==> src/rtl/decimation_peak_counter_if.sv <==
// Capture-path bus between the ADC input register and the capture RAM
// write logic.
//   Deicimation_IN : decimation factor D (window = D+1 samples)
//   Mode           : 0 = plain decimation, 1 = peak detect
//   Start_WR       : run enable, 0 = idle/reload
//   DATA_IN        : ADC sample, valid every cycle
//   EN             : write strobe, one cycle per output sample
//   CLK_EN         : EN delayed one cycle (address increment)
//   DATA_OUT       : sample accompanying EN
//   Min_Max_Sel    : 0 = min/plain sample, 1 = max sample
// master = sample source / RAM side, slave = the counter.
interface decimation_peak_counter_if #(
  parameter int CNT_W  = 24,
  parameter int DATA_W = 8
);
  logic [CNT_W-1:0]  Deicimation_IN;
  logic              Mode;
  logic              Start_WR;
  logic [DATA_W-1:0] DATA_IN;
  logic              EN;
  logic              CLK_EN;
  logic [DATA_W-1:0] DATA_OUT;
  logic              Min_Max_Sel;

  modport master (
    output Deicimation_IN, Mode, Start_WR, DATA_IN,
    input  EN, CLK_EN, DATA_OUT, Min_Max_Sel
  );

  modport slave (
    input  Deicimation_IN, Mode, Start_WR, DATA_IN,
    output EN, CLK_EN, DATA_OUT, Min_Max_Sel
  );
endinterface

==> src/rtl/decimation_peak_counter.sv <==
// Decimating capture counter with optional peak detect.
// Mode 0 emits the last sample of every (D+1)-sample window. Mode 1 emits
// the window minimum and then the window maximum on consecutive cycles, so
// short glitches survive decimation.
// Ports:
//   CLK   : sample clock, rising edge
//   RST_N : asynchronous active-low reset
//   bus   : decimation_peak_counter_if.slave (see interface header)
module decimation_peak_counter #(
  parameter int CNT_W      = 24,
  parameter int DATA_W     = 8,
  parameter int SIGNED_CMP = 0
) (
  input  logic                     CLK,
  input  logic                     RST_N,
  decimation_peak_counter_if.slave bus
);

  typedef enum logic [1:0] {IDLE, RUN, EMIT_MAX} state_t;

  state_t            state, state_n;
  logic [CNT_W-1:0]  d_lat, d_lat_n, cnt, cnt_n, d_eff, cnt_cur;
  logic              mode_lat, mode_lat_n;
  logic [DATA_W-1:0] run_min, run_min_n, run_max, run_max_n;
  logic [DATA_W-1:0] dout, dout_n;
  logic              en, en_n, sel, sel_n, clk_en;
  logic              last, first;

  function automatic logic lt(input logic [DATA_W-1:0] a, input logic [DATA_W-1:0] b);
    if (SIGNED_CMP != 0) return $signed(a) < $signed(b);
    else                 return a < b;
  endfunction

  // Peak mode needs at least two samples per window (min then max).
  assign d_eff = (mode_lat && d_lat == '0) ? CNT_W'(1) : d_lat;
  // On the first run edge the count comes straight from the latched factor.
  assign cnt_cur = (state == IDLE) ? d_eff : cnt;
  assign last    = (cnt_cur == '0);
  // In peak mode a window starts on the first run edge and on every
  // EMIT_MAX edge; plain mode never looks at this.
  assign first   = (state != RUN);

  always_comb begin
    state_n    = state;
    d_lat_n    = d_lat;
    mode_lat_n = mode_lat;
    cnt_n      = cnt;
    run_min_n  = run_min;
    run_max_n  = run_max;
    dout_n     = dout;
    en_n       = 1'b0;
    sel_n      = sel;
    if (!bus.Start_WR) begin
      state_n    = IDLE;
      d_lat_n    = bus.Deicimation_IN;
      mode_lat_n = bus.Mode;
      cnt_n      = d_eff;
      sel_n      = 1'b0;
    end else begin
      state_n = RUN;
      cnt_n   = last ? d_eff : cnt_cur - CNT_W'(1);
      if (mode_lat) begin
        // Held max goes out while this edge's sample opens the next window.
        if (state == EMIT_MAX) begin
          dout_n = run_max;
          en_n   = 1'b1;
          sel_n  = 1'b1;
        end
        if (first) begin
          run_min_n = bus.DATA_IN;
          run_max_n = bus.DATA_IN;
        end else begin
          run_min_n = lt(bus.DATA_IN, run_min) ? bus.DATA_IN : run_min;
          run_max_n = lt(run_max, bus.DATA_IN) ? bus.DATA_IN : run_max;
        end
        if (last) begin
          dout_n  = run_min_n;
          en_n    = 1'b1;
          sel_n   = 1'b0;
          state_n = EMIT_MAX;
        end
      end else if (last) begin
        dout_n = bus.DATA_IN;
        en_n   = 1'b1;
        sel_n  = 1'b0;
      end
    end
  end

  always_ff @(posedge CLK or negedge RST_N) begin
    if (!RST_N) begin
      state    <= IDLE;
      d_lat    <= '0;
      mode_lat <= 1'b0;
      cnt      <= '0;
      run_min  <= '0;
      run_max  <= '0;
      dout     <= '0;
      en       <= 1'b0;
      sel      <= 1'b0;
      clk_en   <= 1'b0;
    end else begin
      state    <= state_n;
      d_lat    <= d_lat_n;
      mode_lat <= mode_lat_n;
      cnt      <= cnt_n;
      run_min  <= run_min_n;
      run_max  <= run_max_n;
      dout     <= dout_n;
      en       <= en_n;
      sel      <= sel_n;
      clk_en   <= en;
    end
  end

  assign bus.EN          = en;
  assign bus.CLK_EN      = clk_en;
  assign bus.DATA_OUT    = dout;
  assign bus.Min_Max_Sel = sel;

endmodule

==> src/flat_wrapper.sv <==
// flat-port wrapper written by rule: the top's interface ports become plain ports
module decimation_peak_counter_flat 
#(
  parameter int CNT_W      = 24,
  parameter int DATA_W     = 8,
  parameter int SIGNED_CMP = 0
)
  (CLK, RST_N, bus_Deicimation_IN, bus_Mode, bus_Start_WR, bus_DATA_IN, bus_EN, bus_CLK_EN, bus_DATA_OUT, bus_Min_Max_Sel);
  decimation_peak_counter_if #(.CNT_W(CNT_W), .DATA_W(DATA_W)) bus_i ();
  input  logic CLK;
  input  logic RST_N;
  input wire logic [$bits(bus_i.Deicimation_IN)-1:0] bus_Deicimation_IN;
  input wire logic [$bits(bus_i.Mode)-1:0] bus_Mode;
  input wire logic [$bits(bus_i.Start_WR)-1:0] bus_Start_WR;
  input wire logic [$bits(bus_i.DATA_IN)-1:0] bus_DATA_IN;
  output wire logic [$bits(bus_i.EN)-1:0] bus_EN;
  output wire logic [$bits(bus_i.CLK_EN)-1:0] bus_CLK_EN;
  output wire logic [$bits(bus_i.DATA_OUT)-1:0] bus_DATA_OUT;
  output wire logic [$bits(bus_i.Min_Max_Sel)-1:0] bus_Min_Max_Sel;
  assign bus_i.Deicimation_IN = bus_Deicimation_IN;
  assign bus_i.Mode = bus_Mode;
  assign bus_i.Start_WR = bus_Start_WR;
  assign bus_i.DATA_IN = bus_DATA_IN;
  assign bus_EN = bus_i.EN;
  assign bus_CLK_EN = bus_i.CLK_EN;
  assign bus_DATA_OUT = bus_i.DATA_OUT;
  assign bus_Min_Max_Sel = bus_i.Min_Max_Sel;
  decimation_peak_counter #(.CNT_W(CNT_W), .DATA_W(DATA_W), .SIGNED_CMP(SIGNED_CMP)) u_core (.CLK(CLK), .RST_N(RST_N), .bus(bus_i));
endmodule
==> config.mk <==
export PLATFORM = asap7
export DESIGN_NAME = decimation_peak_counter_flat
export DESIGN_NICKNAME = d
export VERILOG_FILES = /design/src/rtl/decimation_peak_counter_if.sv /design/src/rtl/decimation_peak_counter.sv /design/src/flat_wrapper.sv
export SDC_FILE = /design/constraint.sdc
export NUM_CORES = 1
export LEC_CHECK = 0
export ABC_AREA = 1
export BUFFER_PORTS_ARGS = -buffer_cell BUFx4_ASAP7_75t_R
export CORE_MARGIN = 3
export CORE_UTILIZATION = 60
export CORNER = TC
export DETAILED_ROUTE_END_ITERATION = 16
export PLACE_DENSITY = 0.81
export SYNTH_ARGS = -nofsm -noshare
export SYNTH_HDL_FRONTEND = slang
export SYNTH_SLANG_ARGS = --single-unit
==> constraint.sdc <==
# times in ps, capacitances in fF
create_clock -name CLK -period 602 [get_ports CLK]
set_clock_uncertainty 20 [all_clocks]
set_input_delay 60.2 -clock CLK [delete_from_list [all_inputs] [get_ports CLK]]
set_output_delay 60.2 -clock CLK [all_outputs]
set_load 5 [all_outputs]
### After elaboration in Yosys (flattened, before gate mapping)

Cells that the tools add are included.

| word-level totals | value |
|---|---|
| flip-flop bits (word level) | 78 |
| bits of input ports | 36 |
| output and inout port bits | 11 |

| cells by class | value |
|---|---|
| add/sub/neg operators | 1 |
| magnitude comparators | 2 |
| equality and inequality tests | 4 |
| muxes and demuxes | 25 |
| reduce and logical (&&, ||, !) cells | 11 |

Operators with widths:

| cell | count |
|---|---|
| 2-to-1 mux 24 bit | 4 |
| 2-to-1 mux 8 bit | 8 |
| zero test 24 bit | 2 |
| subtractor 24 x 1 -> 24 bit (second input constant) | 1 |
| < comparator 8 bit | 2 |
| 2-to-1 mux 1 bit | 10 |
| 2-to-1 mux 2 bit | 3 |
| != test 3 x 1 -> 1 bit (second input constant) | 2 |
| AND reduction 3 bit | 2 |
| nonzero test 2 bit | 3 |
| AND reduction 2 bit | 2 |
| == test 2 bit (second input constant) | 1 |
| zero test 2 bit | 1 |
| != test 2 x 1 -> 1 bit (second input constant) | 1 |
| logical AND 1 bit | 1 |

### Longest topological paths before layout

Gate-level depths: netlist (run 1).

| logic depth | value |
|---|---|
| depth after elaboration | 8 |
| mapped depth | 15 |

### Worst setup path after synthesis (run 1)

Ideal clock, no wire load.

| timing path | value |
|---|---|
| path type | register to register |
| start point | register u_core.state[0] |
| end point | register u_core.cnt[22] |
| data arrival time | 389.9 ps |
| data required time | 556.7 ps |
| path slack | 166.8 ps |
| cell stages (with the launch flop) | 14 |
| period minus slack after synthesis | 435.2 ps |
| path through | DFFASRHQNx1 -> NAND2x2 -> BUFx3 -> NOR2x1 -> AOI21x1 -> NOR2x1 -> AND2x2 -> NAND2x1 -> NOR2x2 -> INVx1 -> NOR2x1 -> NAND3x1 -> XOR2x2 -> OAI21x1 |

| on the way | value |
|---|---|
| longest elaborated chain between the ends | 5 |
| elaborated cells on any way between the ends | 6 |

Ends and longest elaborated chain:

| what | RTL line | RTL |
|---|---|---|
| start, declared | decimation_peak_counter.sv:21 | `state_t state, state_n;` |
| start signal, assigned | decimation_peak_counter.sv:103 | `state <= state_n;` |
| zero test 2 bit * | decimation_peak_counter.sv:37 | `assign cnt_cur = (state == IDLE) ? d_eff : cnt;` |
| 2-to-1 mux 24 bit * | decimation_peak_counter.sv:37 |  |
| subtractor 24 x 1 -> 24 bit / zero test 24 bit (equally long branches) | decimation_peak_counter.sv:61, decimation_peak_counter.sv:38 |  |
| 2-to-1 mux 24 bit * | decimation_peak_counter.sv:61 | `cnt_n = last ? d_eff : cnt_cur - CNT_W'(1);` |
| 2-to-1 mux 24 bit * | decimation_peak_counter.sv:53 | `if (!bus.Start_WR) begin` |
| net u_core.cnt_n[22] | decimation_peak_counter.sv:22 | `logic [CNT_W-1:0] d_lat, d_lat_n, cnt, cnt_n, d_eff, cnt_cur;` |
| end signal, assigned | decimation_peak_counter.sv:106 | `cnt <= cnt_n;` |
| end, declared | decimation_peak_counter.sv:22 |  |

The timed path passes the listed nets; every way through them passes the cells marked *.
A chain may end at the register's enable or synchronous reset.

### Worst setup path after layout (run 1)

| timing path | value |
|---|---|
| start point | register u_core.state[0] |
| end point | register u_core.sel (netlist: u_core.bus.Min_Max_Sel) |

| on the way | value |
|---|---|
| longest elaborated chain between the ends | 6 |
| elaborated cells on any way between the ends | 10 |

Ends and longest elaborated chain:

| what | RTL line | RTL |
|---|---|---|
| zero test 2 bit | decimation_peak_counter.sv:37 |  |
| 2-to-1 mux 24 bit | decimation_peak_counter.sv:37 |  |
| zero test 24 bit | decimation_peak_counter.sv:38 | `assign last = (cnt_cur == '0);` |
| 2-to-1 mux 1 bit | decimation_peak_counter.sv:76 | `if (last) begin` |
| 2-to-1 mux 1 bit | decimation_peak_counter.sv:62 | `if (mode_lat) begin` |
| 2-to-1 mux 1 bit | decimation_peak_counter.sv:53 |  |
| end signal, assigned | decimation_peak_counter.sv:111 | `sel <= sel_n;` |
| end, declared | decimation_peak_counter.sv:26 | `logic en, en_n, sel, sel_n, clk_en;` |

Parallel ways exist; a longest one is shown, timed or not.

==> impl_results.md, run 1 <==
* Share of layout cells above drive strength 1 at 23.34%
* Asr flop ratio synth at 100.0%
* Largest net degree at the start of global routing at between 70 and 80
* Critical path peak fanout at 45
* Drt first pass iters at 3
* Die Span Y at 17.39 microns
* First-pass GRT wire length at roughly 2500 microns
* Post-DP HPWL at 1156 microns
* Critical path's largest stage delay at roughly 87 ps
* CTS H-tree depth at 3
* Static leakage at about 0.058 uW
* Num rows at 41
* Clk slew on worst S/H paths at 24 ps
* Gpl congestion at 0.5560
* Least-Margin Pin Slew at 209.2 ps
* Seq/Total Area, Yosys at a little under two fifths
* Hold-fix buffers at CTS at 24
* Worst vdd ir at between 0.0015 and 0.002 V
* CTS max path bufs at 2
* Status: complete, no violations
* Core area at 125.5 sq um
* Initial drt markers at between 90 and 100
* Root Buffer: BUFx4
* WL M2 at 608 microns
* Mapped Area at just under 80 sq um
* Worst EP required at 633 ps
* Post-layout util at a little under three quarters
* Fin crit share at 95.07%
* Num CTS Buffers at 9
* CP startpoint kind: flop
* # IOs at 47
* RSZ-0062 raised after global routing: false
* FF-to-FF End: u_core.bus.Min_Max_Sel
* Final setup fails at 0
* Power Dens Cells at 4824 nW/um^2
* Storage element area at 29.57 sq um
* Post-Synthesis Cells at between 500 and 600
* Final Hold Viols at 0
* # diodes at 0
* Yosys cell types at 35
* DR WL M4 at around 180 microns
* CTS tree: done
* Final nets at 755
* Synth warnings at 1
* Post_cts resized at 0
* R2R Path Start: u_core.state[0]
* Max-slew headroom at 34.62%
* Most frequent cells in the layout: NAND2x1, NOR2x1, DFFASRHQNx1, TIEHIx1, INVx1
* Setup TNS at 0 ps
* Worst hold path type: in -> async
* WL/cell at 1.911 microns
* Critical-path top delay cell: DFFASRHQNx1
* Initial core utilization at 62.02%
* Max Cap Viol at 0
* Chip width at approximately 17 microns
* Clock Latency Late Sink at 66 ps
* Clock sink total at 78
* # Post-CTS Setup Buffers at 0
* M3 wire len at 696 microns
* Final Slew Violations at 0
* Setup CP Type: reg -> reg
* Crit end category: flop
* Global route overflow at 0
* Post-DRT Antenna Nets at 0
* Critical path cell sequence: NAND2x2, BUFx6f, NOR2x1, AO21x1, NAND2x1, NOR2x1, INVx2, NOR3x2, NAND3x2, NAND2x2, INVx1, OA21x2
* Vias at 5338
* Internal reg-to-reg setup slack at 30 ps
* FILL cells at 663
* DRC Markers at 0
* Mapped Avg Cell Area at 0.1335 sq um
* DIE AREA at just over 300 sq um
* Drt total wl at 1540 microns
* WP data arrival at just over 600 ps
* Area delta synth->final at 15.49%
* Commonest non-fill, non-tap cell in the layout: NAND2x1
* Vias in the first global route at 4896
* Max Freq at 1.747 GHz
* Worst r2r path cells at 12
* DR vias/cell at approximately 6.6
* Post-layout minimum cycle time at 572.3 ps
* Total GRT Usage at 6.300%
* Area of the multi-input gates at 42.82 sq um
* I/O Buffers at 46
* Yosys reg bits at 78
* Most used DFF post-synth: DFFASRHQNx1
-- report_power, final --
part           leakage, uW  switching (uW)  internal [uW]  total, uW
sequential          0.0134            23.1            149        172
combinational       0.0428            89.7           68.1        158
clock              0.00224            55.9           48.0        104
total               0.0584             169            265        434
-- registers in the layout (all words and copies together), names as in the netlist --
name,flops
u_core.bus.DATA_OUT,8
u_core.cnt,24
u_core.bus.EN,1
u_core.state,2
u_core.mode_lat,1
u_core.d_lat,24
u_core.run_min,8
u_core.bus.CLK_EN,1
u_core.run_max,8
u_core.bus.Min_Max_Sel,1
-- synthesized netlist by cell type (2+ instances only) --
cell type    number  area share (%)
OR3x1             5            0.56
NAND2x2           3            0.56
NAND2x1          83             9.3
BUFx2            18             1.7
BUFx3             5            0.56
AOI22x1           2            0.37
OAI21x1          55             8.2
AOI21x1          17             2.5
NOR3x1            2            0.41
AO22x1            2            0.34
NOR2x1           78             8.8
AND3x1           12             1.3
OA21x2           21             2.8
DFFASRHQNx1      78              38
AND2x2           17             1.9
MAJx2             6             1.0
INVx1            65             3.7
BUFx6f            3            0.56
XOR2x2           10             2.1
AO21x1           53             6.0
XNOR2x2           8             1.6
NAND3x1          23             4.7
OR2x2             3            0.34
AND4x1            2            0.26
NOR2x2            2            0.37
-- cell type report --
| class | instances | area share [%] |
|---|---|---|
| Timing Repair Buffer | 75 | 7.702 |
| Tie cell | 78 | 3.794 |
| Sequential cell | 78 | 32.88 |
| Multi-Input combinational cell | 410 | 47.62 |
| Inverter | 67 | 3.324 |
| Tap cell | 82 | 2.659 |
| Clock inverter | 4 | 0.3730 |
| Clock buffer | 12 | 1.638 |
-- worst max-delay path by stage --
stage / cells past startpoint / end / from / slack (ps)
detailed placement: 12 / u_core.bus.Min_Max_Sel / u_core.state[0] / 50
floorplan: 13 / u_core.cnt[22] / u_core.state[0] / 167
CTS: 12 / u_core.bus.Min_Max_Sel / u_core.state[0] / 45
global route: 12 / u_core.bus.Min_Max_Sel / u_core.state[0] / 8
finish: 12 / u_core.bus.Min_Max_Sel / u_core.state[0] / 30
global placement: 12 / u_core.bus.Min_Max_Sel / u_core.state[0] / 61
-- per-layer routing --
metal / part of all wire [%] / up-vias / GRT usage, %
M4: 12 / 39 / 2.485
M2: 39 / 2926 / 15.00
M5: 3.4 / 0 / 1.939
M3: 45 / 311 / 11.44
M7: 0 / - / 0
M1: - / 2062 / -
M6: 0 / 0 / 0
-- cell families after synthesis --
logic type	Yosys count	synth area share, %
flops	78	37.98
simple gates	233	29.53
fa+ha+maj	6	1.011
buf+inv	94	6.966
other cells	1	0.05618
xor+xnor	18	3.708
compound gates	153	20.75
-- critical path, delay by kind of cell (launching register included) --
| family | cells | cell delay [ps] |
|---|---|---|
| compound gates | 2 | 63 |
| buf+inv | 3 | 110 |
| flops | 1 | 87 |
| simple gates | 7 | 250 |
-- stage by stage --
| stage | cells | setup slack, ps | hold WS (ps) | total power [uW] | instance area [sq um] |
|---|---|---|---|---|---|
| CTS | 805 | 45.24 | 0.2553 | 434.1 | 89.84 |
| detailed placement | 765 | 49.89 | 30.65 | 329.4 | 86.28 |
| floorplan | 660 | 166.8 | 19.04 | 308.1 | 81.23 |
| global route | 806 | 7.824 | 3.135 | 449.0 | 89.91 |
| finish | 806 | 29.69 | 4.938 | 433.7 | 89.91 |
| global placement | 765 | 61.02 | 29.53 | 326.7 | 86.28 |
Note: power is estimated with default switching activity, not from simulation.
==> inputs of run 2 (changes only) <==
--- a/config.mk
+++ b/config.mk
@@ -7,11 +7,13 @@
 export LEC_CHECK = 0
 export ABC_AREA = 1
 export BUFFER_PORTS_ARGS = -buffer_cell BUFx4_ASAP7_75t_R
-export CORE_MARGIN = 3
+export CORE_MARGIN = 1
 export CORE_UTILIZATION = 60
 export CORNER = TC
 export DETAILED_ROUTE_END_ITERATION = 16
 export PLACE_DENSITY = 0.81
+export RECOVER_POWER = 50
+export SLEW_MARGIN = 5
 export SYNTH_ARGS = -nofsm -noshare
 export SYNTH_HDL_FRONTEND = slang
 export SYNTH_SLANG_ARGS = --single-unit
==> impl_results.md, run 2 (synthesis gave the netlist of run 1 again) <==
* I/O Buffers at 46 (unchanged)
* CTS H-tree depth at 3 (unchanged)
* Clock sink total at 78 (unchanged)
* Least-Margin Pin Slew at 370.7 ps (+161.5 ps)
* Clock Latency Late Sink at 64 ps (about the same)
* Setup crit end: u_core.bus.Min_Max_Sel
* Post-DP HPWL at 1052 microns (-9.1%)
* CTS tree: done
* CP startpoint kind: flop
* Drt first pass iters at 4 (+1)
* Worst path bufs/invs at 3 (unchanged)
* Crit end category: flop
* DR vias/cell at 6.574 (-0.74%)
* Internal reg-to-reg setup slack at 24 ps (-5 ps)
* Finished Layout Cells at 803 (-0.37%)
* WP data arrival at 607 ps (+4 ps)
* Max-slew headroom at -15.85% (-50 points)
* Biggest registers after layout: u_core.cnt x24, u_core.d_lat x24
* FF-to-FF End: u_core.bus.Min_Max_Sel
* DIE AREA at 179.3 sq um (-41%)
* CTS max path bufs at 2 (unchanged)
* Drt total wl at 1430 microns (-7.1%)
* Final instance area at 89.54 sq um (-0.42%)
* Max Freq at 1.731 GHz (-0.95%)
* Crit. path cell count at 12 (unchanged)
* Power Dens Cells at 4719 nW/um^2 (-2.2%)
* Chip width at 13.39 microns (-23%)
* Critical path peak fanout at 45 (unchanged)
* Crit path max-delay family: simple AND/OR/NAND/NOR gates
* Die Span Y at 13.39 microns (-23%)
* Worst r2r path cells at 12 (unchanged)
* Clk slew on worst S/H paths at 23 ps (-2 ps)
* Area delta synth->final at 15.00%
* Root Buffer: BUFx4
* RSZ-0062 raised after global routing: false
* Final nets at 755 (unchanged)
* Total GRT Usage at 10.12% (+3.8 points)
* CP startpoint: u_core.state[0]
* Num rows at 41 (unchanged)
* FILL cells at 676 (+2.0%)
* R2R Path Start: u_core.state[0]
* Commonest non-fill, non-tap cell in the layout: NAND2x1
* Worst EP required at 631 ps (-2 ps)
* Worst hold path type: in -> reg
* Largest net degree at the start of global routing at 79 (unchanged)
* # IOs at 47 (unchanged)
* Vias at 5279 (-1.1%)
* Setup CP Type: reg -> reg
* Static leakage at 0.05791 uW (-0.92%)
* DRC Markers at 0 (unchanged)
* Gpl congestion at 0.5846 (+5.1%)
* Fin crit share at 95.98% (+0.91 points)
* Placed instance area at 86.28 sq um (unchanged)
* Share of layout cells above drive strength 1 at 22.88% (-0.46 points)
* Post_cts resized at 0 (unchanged)
* First-pass GRT wire length at 2337 microns (-5.9%)
* DP Cell Count at 765 (unchanged)
* Worst vdd ir at 0.001571 V (-7.1%)
* # Post-CTS Setup Buffers at 0 (unchanged)
* Global route overflow at 0 (unchanged)
* Vias in the first global route at 4730 (-3.4%)
* Post-layout minimum cycle time at 577.8 ps (+5.472 ps)
* Initial core utilization at 62.02% (unchanged)
* Most frequent cells in the layout: NAND2x1, NOR2x1, DFFASRHQNx1, TIEHIx1, INVx1
* Critical path cell sequence: NAND2x2, BUFx6f, NOR2x1, AO21x1, NAND2x1, NOR2x1, INVx2, NOR3x2, NAND3x2, NAND2x2, INVx1, OA21x2
* Core area at 125.5 sq um (unchanged)
* # diodes at 0 (unchanged)
* Num CTS Buffers at 9 (unchanged)
* Final Slew Violations at 79 (+79)
* Setup TNS at 0 ps (unchanged)
* Critical-path top delay cell: DFFASRHQNx1
* Initial drt markers at 138 (+41%)
* Critical path's largest stage delay at 86 ps (-2 ps)
* WL/cell at 1.781 microns (-6.8%)
* Final setup fails at 0 (unchanged)
* Final Hold Viols at 0 (unchanged)
* Max Cap Viol at 0 (unchanged)
* Status: finished with violations
* Failing checks: max-slew violations
* Post-DRT Antenna Nets at 0 (unchanged)
## run 2: what timing repair did
item | CTS | global route
endpoints found under the setup margin | 0 | 0
hold buffers | 10 | 15
hold endpoints to repair | 10 | 15
## run 2: per-stage QoR
stage / hold WS (ps) / utilization (%) / total power [uW] / worst slack (ps)
final: 13.60 / 71.32 / 422.5 / 24.22
after floorplan: 19.04 / - / 308.1 / 166.8
after detailed placement: 29.87 / 68.73 / 329.0 / 49.67
after global routing: 9.951 / 71.32 / 438.1 / 8.620
after CTS: 0.01304 / 70.52 / 421.5 / 47.10
after global placement: 29.31 / 68.73 / 327.0 / 59.26
## run 2: worst register-to-register path, stage delays in order, from the launching register on
cell and delay [ps]:
DFFASRHQNx1 86, NAND2x2 20, BUFx6f 36, NOR2x1 46
AO21x1 34, NAND2x1 24, NOR2x1 28, INVx2 24
NOR3x2 30, NAND3x2 42, NAND2x2 82, INVx1 63
OA21x2 30
## run 2: layout make-up
cell class                 count  area [sq um]  area share [%]
clock inverter                 1       0.07290         0.08142
tap                           82         2.391           2.671
timing repair buffer          75         6.853           7.653
tie                           78         3.412           3.810
sequential                    78         29.57           33.02
multi-input combinational    410         42.82           47.83
inverter                      67         2.974           3.322
clock buffer                  12         1.443           1.612
## run 2: how the worst min path moves through the flow
stage	to	startpoint	slack (ps)	depth (start not counted)
CTS	u_core.d_lat[13]	bus_Deicimation_IN[13]	0.01	2
floorplan	u_core.bus.CLK_EN	RST_N	19	0
global route	u_core.run_max[3]	bus_DATA_IN[3]	10	3
detailed placement	u_core.bus.CLK_EN	u_core.bus.EN	30	1
finish	u_core.run_max[3]	bus_DATA_IN[3]	14	3
global placement	u_core.bus.CLK_EN	u_core.bus.EN	29	1
## run 2: metal layers
layer  track usage (%)  routed length [microns]  vias up
M4               2.006                      149       33
M2               25.61                      557     2866
M7                   0                        0        -
M5               3.190                       41        0
M6                   0                        0        0
M1                   -                        -     2059
M3               19.05                      681      321
## run 2: power by group
group,switching (uW),total (uW),internal (uW)
registers,23.1,172,149
clock network,49.0,93.2,44.1
logic,88.9,157,68.0
total,161,423,261
